`src/rtl/mem_port_arbiter.sv`:
```
// mem_port_arbiter
//
// Shares one single-ported unified memory between the instruction fetch path
// and the MEM-stage load/store path of the 5-stage pipeline. One requester is
// granted at a time and drives a variable-latency req/ack memory port. Read
// data comes back with a one-cycle valid pulse. Data accesses have priority,
// but a starvation guard makes sure fetch is granted after STARVE_LIM
// back-to-back data grants while fetch is waiting.
//
// Ports:
//   clk, rst                  clock (rising edge), async active-low reset
//   if_req/if_addr            fetch request, held until if_valid
//   if_rdata/if_valid         fetched instruction and one-cycle done pulse
//   d_req/d_we/d_addr/
//   d_wdata/d_be              load/store request, held until d_valid
//   d_rdata/d_valid           load data and one-cycle done pulse
//   m_req/m_we/m_addr/
//   m_wdata/m_be              registered memory request port
//   m_ack/m_rdata             memory completion and read data
//   stall_IF/stall_MEM        hazard-unit stalls (combinational)
//   err                       sticky timeout flag

module mem_port_arbiter #(
    parameter int ADDR_W     = 32,
    parameter int DATA_W     = 32,
    parameter int STARVE_LIM = 4,
    parameter int MAX_WAIT   = 255
) (
    input  logic                clk,
    input  logic                rst,
    input  logic                if_req,
    input  logic [ADDR_W-1:0]   if_addr,
    output logic [DATA_W-1:0]   if_rdata,
    output logic                if_valid,
    input  logic                d_req,
    input  logic                d_we,
    input  logic [ADDR_W-1:0]   d_addr,
    input  logic [DATA_W-1:0]   d_wdata,
    input  logic [DATA_W/8-1:0] d_be,
    output logic [DATA_W-1:0]   d_rdata,
    output logic                d_valid,
    output logic                m_req,
    output logic                m_we,
    output logic [ADDR_W-1:0]   m_addr,
    output logic [DATA_W-1:0]   m_wdata,
    output logic [DATA_W/8-1:0] m_be,
    input  logic                m_ack,
    input  logic [DATA_W-1:0]   m_rdata,
    output logic                stall_IF,
    output logic                stall_MEM,
    output logic                err
);

    localparam int BE_W = DATA_W / 8;
    localparam int SC_W = $clog2(STARVE_LIM + 1);
    localparam int WC_W = $clog2(MAX_WAIT + 1);

    localparam logic [SC_W-1:0] STARVE_MAX = SC_W'(STARVE_LIM);
    // The timeout fires on the MAX_WAIT-th BUSY cycle without an ack.
    localparam logic [WC_W-1:0] WAIT_LAST  = WC_W'(MAX_WAIT - 1);

    typedef enum logic [1:0] {
        IDLE,
        BUSY_IF,
        BUSY_D,
        RESP
    } state_t;

    state_t            state_q, state_d;
    logic              m_req_q, m_req_d;
    logic              m_we_q, m_we_d;
    logic [ADDR_W-1:0] m_addr_q, m_addr_d;
    logic [DATA_W-1:0] m_wdata_q, m_wdata_d;
    logic [BE_W-1:0]   m_be_q, m_be_d;
    logic [DATA_W-1:0] if_rdata_q, if_rdata_d;
    logic [DATA_W-1:0] d_rdata_q, d_rdata_d;
    logic              if_valid_q, if_valid_d;
    logic              d_valid_q, d_valid_d;
    logic              err_q, err_d;
    logic [SC_W-1:0]   starve_q, starve_d;
    logic [WC_W-1:0]   wait_q, wait_d;

    // Next-state logic: grant decision in IDLE, completion/timeout in BUSY,
    // and a single RESP cycle so the requester can drop its req before the
    // arbiter looks at it again.
    always_comb begin
        state_d    = state_q;
        m_req_d    = m_req_q;
        m_we_d     = m_we_q;
        m_addr_d   = m_addr_q;
        m_wdata_d  = m_wdata_q;
        m_be_d     = m_be_q;
        if_rdata_d = if_rdata_q;
        d_rdata_d  = d_rdata_q;
        if_valid_d = 1'b0;
        d_valid_d  = 1'b0;
        err_d      = err_q;
        starve_d   = starve_q;
        wait_d     = wait_q;

        case (state_q)
            IDLE: begin
                // Data wins unless fetch has been waiting through STARVE_LIM data grants.
                if (d_req && !(if_req && (starve_q == STARVE_MAX))) begin
                    state_d   = BUSY_D;
                    m_req_d   = 1'b1;
                    m_we_d    = d_we;
                    m_addr_d  = d_addr;
                    m_wdata_d = d_wdata;
                    m_be_d    = d_be;
                    wait_d    = '0;
                    if (if_req) begin
                        if (starve_q != STARVE_MAX) begin
                            starve_d = starve_q + 1'b1;
                        end
                    end else begin
                        starve_d = '0;
                    end
                end else if (if_req) begin
                    state_d  = BUSY_IF;
                    m_req_d  = 1'b1;
                    m_we_d   = 1'b0;
                    m_addr_d = if_addr;
                    m_be_d   = '1;
                    wait_d   = '0;
                    starve_d = '0;
                end
            end

            BUSY_IF, BUSY_D: begin
                // An ack in the timeout cycle still counts as a normal completion.
                if (m_ack) begin
                    m_req_d = 1'b0;
                    state_d = RESP;
                    if (state_q == BUSY_IF) begin
                        if_rdata_d = m_rdata;
                        if_valid_d = 1'b1;
                    end else begin
                        if (!m_we_q) begin
                            d_rdata_d = m_rdata;
                        end
                        d_valid_d = 1'b1;
                    end
                end else if (wait_q == WAIT_LAST) begin
                    err_d   = 1'b1;
                    m_req_d = 1'b0;
                    state_d = RESP;
                    if (state_q == BUSY_IF) begin
                        if_rdata_d = '0;
                        if_valid_d = 1'b1;
                    end else begin
                        d_rdata_d = '0;
                        d_valid_d = 1'b1;
                    end
                end else begin
                    wait_d = wait_q + 1'b1;
                end
            end

            RESP: begin
                state_d = IDLE;
            end

            default: begin
                state_d = IDLE;
            end
        endcase
    end

    // State and registered outputs; reset abandons any in-flight transaction.
    always_ff @(posedge clk or negedge rst) begin
        if (!rst) begin
            state_q    <= IDLE;
            m_req_q    <= 1'b0;
            m_we_q     <= 1'b0;
            m_addr_q   <= '0;
            m_wdata_q  <= '0;
            m_be_q     <= '0;
            if_rdata_q <= '0;
            d_rdata_q  <= '0;
            if_valid_q <= 1'b0;
            d_valid_q  <= 1'b0;
            err_q      <= 1'b0;
            starve_q   <= '0;
            wait_q     <= '0;
        end else begin
            state_q    <= state_d;
            m_req_q    <= m_req_d;
            m_we_q     <= m_we_d;
            m_addr_q   <= m_addr_d;
            m_wdata_q  <= m_wdata_d;
            m_be_q     <= m_be_d;
            if_rdata_q <= if_rdata_d;
            d_rdata_q  <= d_rdata_d;
            if_valid_q <= if_valid_d;
            d_valid_q  <= d_valid_d;
            err_q      <= err_d;
            starve_q   <= starve_d;
            wait_q     <= wait_d;
        end
    end

    assign m_req    = m_req_q;
    assign m_we     = m_we_q;
    assign m_addr   = m_addr_q;
    assign m_wdata  = m_wdata_q;
    assign m_be     = m_be_q;
    assign if_rdata = if_rdata_q;
    assign d_rdata  = d_rdata_q;
    assign if_valid = if_valid_q;
    assign d_valid  = d_valid_q;
    assign err      = err_q;

    assign stall_IF  = if_req & ~if_valid_q;
    assign stall_MEM = d_req & ~d_valid_q;

endmodule
```
`config.mk`:
```
export PLATFORM = ihp-sg13g2
export DESIGN_NAME = mem_port_arbiter
export DESIGN_NICKNAME = d
export VERILOG_FILES = /design/src/rtl/mem_port_arbiter.sv
export SDC_FILE = /design/constraint.sdc
export NUM_CORES = 1
export LEC_CHECK = 0
export ABC_AREA = 0
export BUFFER_PORTS_ARGS = -buffer_cell sg13g2_buf_2
export CORE_UTILIZATION = 50
export CTS_CLUSTER_DIAMETER = 80
export DETAILED_ROUTE_END_ITERATION = 8
export GPL_TIMING_DRIVEN = 0
export PLACE_DENSITY_LB_ADDON = 0.2
export SLEW_MARGIN = 20
export SYNTH_ARGS = -nofsm -noshare
export SYNTH_HDL_FRONTEND = slang
export SYNTH_SLANG_ARGS = --single-unit
```
`constraint.sdc`:
```
create_clock -name clk -period 1.2 [get_ports clk]
set_input_delay 0.06 -clock clk [delete_from_list [all_inputs] [get_ports clk]]
set_output_delay 0.06 -clock clk [all_outputs]
set_load 0.02 [all_outputs]
```
`ihp-sg13g2_excerpts/config.mk`:
```
# From ihp-sg13g2/config.mk (excerpt)
# The design's config.mk overrides what is set with ?=.
export DONT_USE_CELLS += \
sg13g2_lgcp_1 \
sg13g2_sighold \
sg13g2_slgcp_1 \
sg13g2_dfrbp_2
export IO_PLACER_V ?= Metal2
export IO_PLACER_H ?= Metal3
export MIN_ROUTING_LAYER    ?= Metal2
export MAX_ROUTING_LAYER    ?= Metal5
```
`ihp-sg13g2_excerpts/tech.lef`:
```
# From ihp-sg13g2/lef/sg13g2_tech.lef (excerpt)
LAYER Metal2
  TYPE ROUTING ;
  DIRECTION VERTICAL ;
  PITCH 0.48 ;
  WIDTH 0.20 ;
END Metal2
LAYER Metal3
  TYPE ROUTING ;
  DIRECTION HORIZONTAL ;
  PITCH 0.42 ;
  WIDTH 0.20 ;
END Metal3
LAYER Metal4
  TYPE ROUTING ;
  DIRECTION VERTICAL ;
  PITCH 0.48 ;
  WIDTH 0.20 ;
END Metal4
LAYER Metal5
  TYPE ROUTING ;
  DIRECTION HORIZONTAL ;
  PITCH 0.42 ;
  WIDTH 0.20 ;
END Metal5
# From ihp-sg13g2/lef/sg13g2_stdcell.lef (excerpt)
SITE CoreSite
  CLASS CORE ;
  SIZE 0.48 BY 3.78 ;
END CoreSite
```
`ihp-sg13g2_excerpts/setRC.tcl`:
```
# From ihp-sg13g2/setRC.tcl (excerpt)
# kohm/um and pF/um, for estimates until the routed wires are extracted.
set_layer_rc -layer Metal2 -resistance 2.53519E-03 -capacitance 1.69121E-04
set_layer_rc -layer Metal3 -resistance 1.54329E-03 -capacitance 1.82832E-04
set_layer_rc -layer Metal4 -resistance 6.31424E-04 -capacitance 1.66454E-04
set_layer_rc -layer Metal5 -resistance 6.84051E-04 -capacitance 8.57431E-05
set_wire_rc -signal -resistance 2.07259E-03 -capacitance 1.73072E-04
set_wire_rc -clock -resistance 2.48603E-03 -capacitance 1.44812E-04
```
`ihp-sg13g2_excerpts/cells.lib`:
```
/* Excerpt of the cell library that the flow read, with its values unchanged. It holds, for a
   selection of cell families, the type with the most instances after synthesis. Some cells of the
   worst setup path after layout are included. Delay tables are given for some arcs of that path,
   cut to the rows and columns near its slews and loads. Where several tables fit an arc's edges,
   the slowest sets its delay; tables that set no delay on this path are left out. The other tables
   are samples, cut to their first index points. Other cells, attributes and tables are omitted. */
/* ihp-sg13g2/lib/sg13g2_stdcell_typ_1p20V_25C.lib */
library (sg13g2_stdcell_typ_1p20V_25C) {
  delay_model : table_lookup;
  capacitive_load_unit (1,pf);
  leakage_power_unit : "1pW";
  time_unit : "1ns";
  voltage_unit : "1V";
  nom_temperature : 25;
  nom_voltage : 1.2;
  operating_conditions (sg13g2_stdcell_typ_1p20V_25C) {
    process : 1;
    temperature : 25;
    voltage : 1.2;
  }
  lu_table_template (TIMING_DELAY_7x7ds1) {
    variable_1 : input_net_transition;
    variable_2 : total_output_net_capacitance;
  }
  power_lut_template (passive_POWER_7x1ds1) {
    variable_1 : input_transition_time;
  }
  cell (sg13g2_a21o_1) {
    area : 12.7008;
    pin (X) {
      direction : "output";
      function : "((A1*A2)+B1)";
      max_capacitance : 0.3;
      timing () {
        related_pin : "A1";
        timing_sense : positive_unate;
        timing_type : combinational;
        when : "!B1";
        cell_fall (TIMING_DELAY_7x7ds1) {
          index_1 ("0.0186, 0.0966");
          index_2 ("0.001, 0.0234");
          values ( \
            "0.0920313, 0.15567", \
            "0.121914, 0.18623" \
          );
        }
      }
    }
    pin (A1) {
      direction : "input";
      capacitance : 0.00271758;
    }
    pin (A2) {
      direction : "input";
      capacitance : 0.00280734;
    }
    pin (B1) {
      direction : "input";
      capacitance : 0.00263163;
    }
  }
  cell (sg13g2_a22oi_1) {
    area : 10.8486;
    cell_leakage_power : 138.865;
    pin (Y) {
      direction : "output";
      function : "!((A1*A2)+(B1*B2))";
      max_capacitance : 0.3;
    }
    pin (A1) {
      direction : "input";
      capacitance : 0.00310361;
    }
    pin (A2) {
      direction : "input";
      capacitance : 0.00309569;
    }
    pin (B1) {
      direction : "input";
      capacitance : 0.00303787;
    }
    pin (B2) {
      direction : "input";
      capacitance : 0.00301539;
    }
  }
  cell (sg13g2_buf_1) {
    area : 7.2576;
    pin (X) {
      direction : "output";
      function : "A";
      max_capacitance : 0.3;
      timing () {
        related_pin : "A";
        timing_sense : positive_unate;
        timing_type : combinational;
        cell_rise (TIMING_DELAY_7x7ds1) {
          index_1 ("0.0186, 0.0966, 0.174");
          index_2 ("0.001, 0.0234");
          values ( \
            "0.0497009, 0.115315", \
            "0.0829743, 0.149228", \
            "0.103788, 0.170779" \
          );
        }
      }
    }
    pin (A) {
      direction : "input";
      capacitance : 0.00226339;
    }
  }
  cell (sg13g2_buf_8) {
    area : 23.5872;
    pin (X) {
      direction : "output";
      function : "A";
      max_capacitance : 2.4;
      timing () {
        related_pin : "A";
        timing_sense : positive_unate;
        timing_type : combinational;
        cell_fall (TIMING_DELAY_7x7ds1) {
          index_1 ("0.0186, 0.0966, 0.174");
          index_2 ("0.001, 0.1872, 0.312");
          values ( \
            "0.0630408, 0.128584, 0.164302", \
            "0.100198, 0.166951, 0.202729", \
            "0.124937, 0.193854, 0.229647" \
          );
        }
      }
    }
    pin (A) {
      direction : "input";
      capacitance : 0.00856578;
    }
  }
  cell (sg13g2_dfrbpq_1) {
    area : 48.9888;
    cell_leakage_power : 510.516;
    pin (Q) {
      direction : "output";
      function : "IQ";
      max_capacitance : 0.3;
    }
    pin (CLK) {
      direction : "input";
      capacitance : 0.00276968;
      internal_power () {
        rise_power (passive_POWER_7x1ds1) {
          index_1 ("0.0186, 0.0966, 0.174");
          values ( \
            "0.0110468, 0.0106605, 0.0106869" \
          );
        }
      }
    }
    pin (D) {
      direction : "input";
      capacitance : 0.00141962;
    }
    pin (RESET_B) {
      direction : "input";
      capacitance : 0.00508666;
    }
    ff (IQ,IQN) {
      clear : "RESET_B'";
      clocked_on : "CLK";
      next_state : "D";
    }
  }
  cell (sg13g2_dfrbpq_2) {
    area : 50.8032;
    pin (Q) {
      direction : "output";
      function : "IQ";
      max_capacitance : 0.6;
      timing () {
        related_pin : "CLK";
        timing_sense : non_unate;
        timing_type : rising_edge;
        cell_rise (TIMING_DELAY_7x7ds1) {
          index_1 ("0.0186, 0.0966");
          index_2 ("0.001, 0.0468");
          values ( \
            "0.167479, 0.239245", \
            "0.205028, 0.276785" \
          );
        }
      }
    }
    pin (CLK) {
      direction : "input";
      capacitance : 0.00277906;
    }
    pin (D) {
      direction : "input";
      capacitance : 0.00142328;
    }
    pin (RESET_B) {
      direction : "input";
      capacitance : 0.00513072;
    }
    ff (IQ,IQN) {
      clear : "RESET_B'";
      clocked_on : "CLK";
      next_state : "D";
    }
  }
  cell (sg13g2_inv_1) {
    area : 5.4432;
    cell_leakage_power : 63.0032;
    pin (Y) {
      direction : "output";
      function : "!(A)";
      max_capacitance : 0.3;
    }
    pin (A) {
      direction : "input";
      capacitance : 0.00286745;
    }
  }
  cell (sg13g2_nand4_1) {
    area : 10.8864;
    pin (Y) {
      direction : "output";
      function : "!(A*B*C*D)";
      max_capacitance : 0.3;
      timing () {
        related_pin : "D";
        timing_sense : negative_unate;
        timing_type : combinational;
        cell_fall (TIMING_DELAY_7x7ds1) {
          index_1 ("0.0186, 0.0966");
          index_2 ("0.001, 0.0234");
          values ( \
            "0.0829563, 0.26089", \
            "0.108794, 0.289985" \
          );
        }
      }
    }
    pin (A) {
      direction : "input";
      capacitance : 0.00287103;
    }
    pin (B) {
      direction : "input";
      capacitance : 0.00301034;
    }
    pin (C) {
      direction : "input";
      capacitance : 0.00302907;
    }
    pin (D) {
      direction : "input";
      capacitance : 0.00299934;
    }
  }
  cell (sg13g2_nor3_2) {
    area : 16.3296;
    pin (Y) {
      direction : "output";
      function : "!(A+B+C)";
      max_capacitance : 0.6;
      timing () {
        related_pin : "A";
        timing_sense : negative_unate;
        timing_type : combinational;
        cell_rise (TIMING_DELAY_7x7ds1) {
          index_1 ("0.0966, 0.174");
          index_2 ("0.001, 0.0468, 0.078");
          values ( \
            "0.0948904, 0.301871, 0.439684", \
            "0.109775, 0.323608, 0.461461" \
          );
        }
      }
    }
    pin (A) {
      direction : "input";
      capacitance : 0.00575969;
    }
    pin (B) {
      direction : "input";
      capacitance : 0.0057518;
    }
    pin (C) {
      direction : "input";
      capacitance : 0.00557185;
    }
  }
  cell (sg13g2_o21ai_1) {
    area : 9.072;
    cell_leakage_power : 126.64;
    pin (Y) {
      direction : "output";
      function : "!((A1+A2)*B1)";
      max_capacitance : 0.3;
      timing () {
        related_pin : "A2";
        timing_sense : negative_unate;
        timing_type : combinational;
        cell_fall (TIMING_DELAY_7x7ds1) {
          index_1 ("0.0186, 0.0966");
          index_2 ("0.001, 0.0234");
          values ( \
            "0.0393224, 0.133673", \
            "0.0625656, 0.168741" \
          );
        }
      }
    }
    pin (A1) {
      direction : "input";
      capacitance : 0.00337155;
    }
    pin (A2) {
      direction : "input";
      capacitance : 0.0033406;
    }
    pin (B1) {
      direction : "input";
      capacitance : 0.00320963;
    }
  }
}
```
* Word level (Yosys, flattened, before mapping)
Cells that the tools add are included.
** Storage, ports and cells
- Bits of input ports :: 138
- Register bits after elaboration :: 150
** Cells by class
- Bitwise operators :: 6
- Equal/unequal tests :: 12
- Reduce and logical (&&, ||, !) cells :: 17
- Multiplexer cells :: 42
- Add/sub/neg operators :: 2
** Operators with widths (number)
- $mux W32 :: 11
- $mux W8 :: 4
- $pmux W8 S2 :: 1
- $mux W1 :: 14
- $mux W3 :: 4
- $reduce_and A3 Y1 :: 4
- $ne A3 B3 Y1 const B :: 3
- $add A8 B1 Y8 const B :: 1
- $eq A8 B8 Y1 const B :: 1
- $mux W2 :: 4
- $mux W4 :: 2
- $reduce_and A4 Y1 :: 2
- $ne A2 B2 Y1 const B :: 3
- $pmux W2 S3 :: 1
- $reduce_and A2 Y1 :: 3
- $reduce_bool A2 Y1 :: 3
- $eq A2 B2 Y1 const B :: 2
- $not A1 Y1 :: 4
- $add A3 B1 Y3 const B :: 1
- $eq A3 B3 Y1 const B :: 1
- $ne A3 B2 Y1 const B :: 1
- $and A1 B1 Y1 :: 2
- $eq A2 B1 Y1 const B :: 1
- $logic_and A1 B1 Y1 :: 2
- 4 further kinds :: 4

* Depth between registers and ports, before layout
- Depth after elaboration :: 6
- Mapped depth :: 8

* Worst setup path after synthesis
No wires, ideal clock.
- Path kind :: register to register
- From :: reg starve_q[0]
- To :: reg m_wdata_q[10], in the netlist m_wdata[10]
- Required time :: 1.078 ns
- Buffers on the path :: 3
- Data arrival time :: 0.917 ns
- Cell stages (with the launch flop) :: 8
- Slack :: 0.161 ns
- Cells stage by stage :: dfrbpq_1 -> nor2b_1 -> a21oi_1 -> buf_4 -> and2_1 -> buf_4 -> buf_8 -> mux2_1
** Between the ends
- Longest elaborated chain between the ends :: 5
** Ends and longest elaborated chain
- start, declared :: line 80 : logic [SC_W-1:0] starve_q, starve_d;
- start signal, assigned :: line 198 : starve_q <= starve_d;
- $eq A3 B3 Y1 :: line 104 : if (d_req && !(if_req && (starve_q == STARVE_MAX))) begin
- $logic_and A1 B1 Y1 :: line 104
- $logic_not A1 Y1 :: line 104
- $logic_and A1 B1 Y1 :: line 104
- $reduce_and A2 Y1 (no source line)
- end signal, assigned :: line 191 : m_wdata_q <= m_wdata_d;
- end, declared :: line 73 : logic [DATA_W-1:0] m_wdata_q, m_wdata_d;
Every way passes these cells.
A chain may end at the register's enable or synchronous reset.

* Final worst setup path
- From :: reg wait_q[4]
- To :: reg if_rdata_q[13], in the netlist if_rdata[13]
** Between the ends
- Longest elaborated chain between the ends :: 3
** Ends and longest elaborated chain
- start, declared :: line 81 : logic [WC_W-1:0] wait_q, wait_d;
- start signal, assigned :: line 199 : wait_q <= wait_d;
- $eq A8 B8 Y1 :: line 144 : end else if (wait_q == WAIT_LAST) begin
- $reduce_bool A2 Y1 (no source line)
- $reduce_and A3 Y1 (no source line)
- end signal, assigned :: line 193 : if_rdata_q <= if_rdata_d;
- end, declared :: line 75 : logic [DATA_W-1:0] if_rdata_q, if_rdata_d;
Every way passes these cells.

* Cells and area after synthesis, for the excerpt's cell types
** Instances and area
- dfrbpq_1 :: number 150, total area 7348.3 sq um
- inv_1 :: number 80, total area 435.5 sq um
- a22oi_1 :: number 68, total area 737.7 sq um
- o21ai_1 :: number 43, total area 390.1 sq um
- a21o_1 :: number 36, total area 457.2 sq um
- buf_1 :: number 11, total area 79.8 sq um
- buf_8 :: number 10, total area 235.9 sq um
- nor3_2 :: number 1, total area 16.3 sq um
- nand4_1 :: number 1, total area 10.9 sq um
- other types (16) :: number 217, total area 2258.9 sq um
- all cells :: number 617, total area 11970.7 sq um

* Slew, load and delay along the final worst setup path
Extracted parasitics: loads include the wires, and delays are computed at the effective capacitance, not at the whole load.
** Start of the path
- Path kind :: register to register
- Clock arrival at the launching flip-flop :: 0.3636 ns
** Arcs
- dfrbpq_2 :: arc CLK -> Q, edge in and out rise -> rise, input wire delay 0.0000 ns, slew at the input 0.0254 ns, output load 0.0170 pF, cell delay 0.1956 ns
- nand4_1 :: arc D -> Y, edge in and out rise -> fall, input wire delay 0.0003 ns, slew at the input 0.0472 ns, output load 0.0110 pF, cell delay 0.1723 ns
- nor3_2 :: arc A -> Y, edge in and out fall -> rise, input wire delay 0.0001 ns, slew at the input 0.1530 ns, output load 0.0165 pF, cell delay 0.1775 ns
- buf_1 :: arc A -> X, edge in and out rise -> rise, input wire delay 0.0002 ns, slew at the input 0.1395 ns, output load 0.0046 pF, cell delay 0.1051 ns
- o21ai_1 :: arc A2 -> Y, edge in and out rise -> fall, input wire delay 0.0000 ns, slew at the input 0.0326 ns, output load 0.0044 pF, cell delay 0.0582 ns
- buf_4 :: arc A -> X, edge in and out fall -> fall, input wire delay 0.0000 ns, slew at the input 0.0578 ns, output load 0.0449 pF, cell delay 0.1116 ns
- buf_8 :: arc A -> X, edge in and out fall -> fall, input wire delay 0.0001 ns, slew at the input 0.0484 ns, output load 0.0326 pF, cell delay 0.0883 ns
- buf_16 :: arc A -> X, edge in and out fall -> fall, input wire delay 0.0006 ns, slew at the input 0.0279 ns, output load 0.0454 pF, cell delay 0.0754 ns
- a21o_1 :: arc A1 -> X, edge in and out fall -> fall, input wire delay 0.0003 ns, slew at the input 0.0243 ns, output load 0.0076 pF, cell delay 0.1129 ns
** End of the path
- Data arrival time :: 1.4620 ns
- Required time :: 1.4443 ns
- Slack :: -0.0177 ns

==> impl_metrics.toml <==
[status]
status = "complete, but fails checks"
violations = "fanout limit, setup timing"

[global_route]
grt_max_degree = 17
grt_pass1_wl_um = 55900
grt_overflow_total = 0
antenna_found_initial = 0
grt_pass1_vias = 7054
grt.total_usage_pct = 13.9

[die]
tap_cells = 0
row_count = 40
dieArea_um2 = 36000
core_um2 = 23300
die_h_um = 190
pin_count = 277
initial_core_util_pct = 51.4
fp.dieW_um = 190

[synthesis]
syn_area_um2 = 12000
synth.avg_cell_area_um2 = 19.4
ys_types = 25
synthesis.nets = 755
seq_area_frac_synth_pct = 61.4
yosys_warnings = 1
synth_seq_cells = 150
synth_cells = 617
dominantRegCellSynth = "dfrbpq_1"

[cts]
clk_path_buf_depth = 3
clock_latency_ps = 370
cts_inserted_buffers = 49
root_buffer = "buf_8"
cts_htree_levels = 5
cts_tree = "built"
cts.clk_slew.worst_paths_ps = 30
cts_sinks = 150

[critical_path]
path_max_fanout = 8
critical_path_class = "reg2reg"
crit_path_start_kind = "flop"
critPathCaptureType = "flop"
crit_required_ps = 1440
crit_arrival_ps = 1460
r2r_cells = 8

[power_and_ir_drop]
peakVddDrop_uv = 29500
cellLeakagePower_nw = 470
power_mw = 24.2
power.density_nw_per_um2 = 1230

[finish]
num_antenna_cells = 0
seq_area_um2 = 7360
layoutNonFillerInstCount = 1166
final_nets = 1296
drive_gt1_share_pct = 35.2
final_core_util_pct = 84.1
multi_input_area_um2 = 3670
area_growth_pct = 63.7
fillers = 736

[detailed_routing]
num_vias = 7224
ant_nets = 0
drt_iter0_markers = 602
vias_per_cell = 6.20
first_pass_iters = 5
drc = 0
wl_per_cell_um = 34.2
finalWirelength_um = 39900

[timing]
max-slew-margin-rel_pct = 87.6
setup_ws_ps = -17.7
setup_viol = 13
hold_violations = 0
rsz0062_at_grt = "yes"
timing.fmax_mhz = 821
period_minus_slack_ps = 1220
drv_fanout = 1
finalClockSkew_ps = 10.8
min_period_over_period_pct = 101
hold_slack_ps = 60.1
slew_violations = 0
tightest_slew_ps = 310

[placement]
place_inst = 952
dp_hpwl_um = 24400
io_buffers = 275
gp_congestion = 0.575
place_ws_ps = -498

[flow_run]
maxCapViolCount = 0

[hold_path]
min_path_type = "in2async"
==> cell families after synthesis <==
kind of cell    Yosys count  share of synthesized area (%)
xor+xnor                  6                          0.728
flops                   150                           61.4
compound gates          184                           16.0
buf+inv                 124                           8.38
mux                      33                           5.00
simple gates            120                           8.46
==> cell usage in the layout (no fill, tap or decap), drive strengths merged <==
cell type	count
a21o	36
a21oi	37
a22oi	68
and2	35
buf	446
dfrbpq	150
dlygate4sd3	137
inv	90
mux2	33
nand2	40
nand2b	6
nand3	2
nand3b	2
nand4	1
nor2	16
nor2b	9
nor3	5
nor4	2
o21ai	43
or2	1
or3	1
xnor2	6
==> power by group <==
part,internal (mW),switching [mW]
logic,3.60,4.10
clock network,3.98,1.83
registers,9.74,0.942
==> path summary, 6_finish.rpt <==
kind | from | end | slack (ps)
hold / removal | rst | wait_q[3] | 60
setup reg to reg | wait_q[4] | if_rdata[13] | -20
hold reg to reg | err | err | 290
min in group clk | if_addr[14] | m_addr[14] | 250
max in group asynchronous | rst | d_rdata[11] | 500
setup / recovery | wait_q[4] | if_rdata[13] | -20
==> layout make-up <==
cell class | count | area share, %
buffer | 40 | 3.60
clock buffer | 49 | 7.67
clock inverter | 10 | 0.278
inverter | 80 | 2.22
multi-input combinational | 343 | 18.7
sequential | 150 | 37.6
timing repair buffer | 494 | 29.9
==> per-layer routing <==
metal	up-vias	global-route usage [%]	wire length (um)
Metal3	397	18.8	15600
Metal2	3508	38.2	21100
Metal1	3317	-	-
Metal4	2	0.731	3200
Metal5	-	0	13
==> through the flow <==
| stage | TNS, ps | instance area, um2 |
|---|---|---|
| after floorplan | 0 | 12000 |
| final | -78.3 | 19600 |
| after CTS | -30.3 | 19000 |
| after detailed placement | -25050 | 14900 |
| after global placement | -129940 | 14500 |
| after global routing | -2730 | 19600 |
==> synthesized netlist by cell type (8+ instances only) <==
| master | instances | area, um2 |
|---|---|---|
| a21o_1 | 36 | 457 |
| a21oi_1 | 37 | 336 |
| a22oi_1 | 68 | 738 |
| and2_1 | 35 | 318 |
| buf_1 | 11 | 79.8 |
| buf_2 | 15 | 136 |
| buf_4 | 8 | 116 |
| buf_8 | 10 | 236 |
| dfrbpq_1 | 150 | 7350 |
| inv_1 | 80 | 435 |
| mux2_1 | 33 | 599 |
| nand2_1 | 40 | 290 |
| nor2_1 | 16 | 116 |
| nor2b_1 | 9 | 81.6 |
| o21ai_1 | 43 | 390 |
==> critical path, cell delays in order (launching register included) <==
cell,delay (ps)
dfrbpq_2,200
nand4_1,170
nor3_2,180
buf_1,110
o21ai_1,60
buf_4,110
buf_8,90
buf_16,80
a21o_1,110
==> state kept, by name (all words and copies together), names as in the netlist <==
signal    flops
if_valid      1
d_valid       1
m_wdata      32
err           1
if_rdata     32
m_be          4
d_rdata      32
state_q       2
wait_q        8
m_addr       32
starve_q      3
m_req         1
m_we          1
==> timing repair <==
action / 4_1_cts / 5_1_grt
hold buffers: 137 / 0
hold endpoints to repair: 136 / 0
gates resized for setup: 50 / 57
gates cloned: 0 / 0
endpoints found under the setup margin: 125 / 125
pin swaps: 3 / 31
setup buffers: 13 / 15
Note: power is estimated with default switching activity, not from simulation.
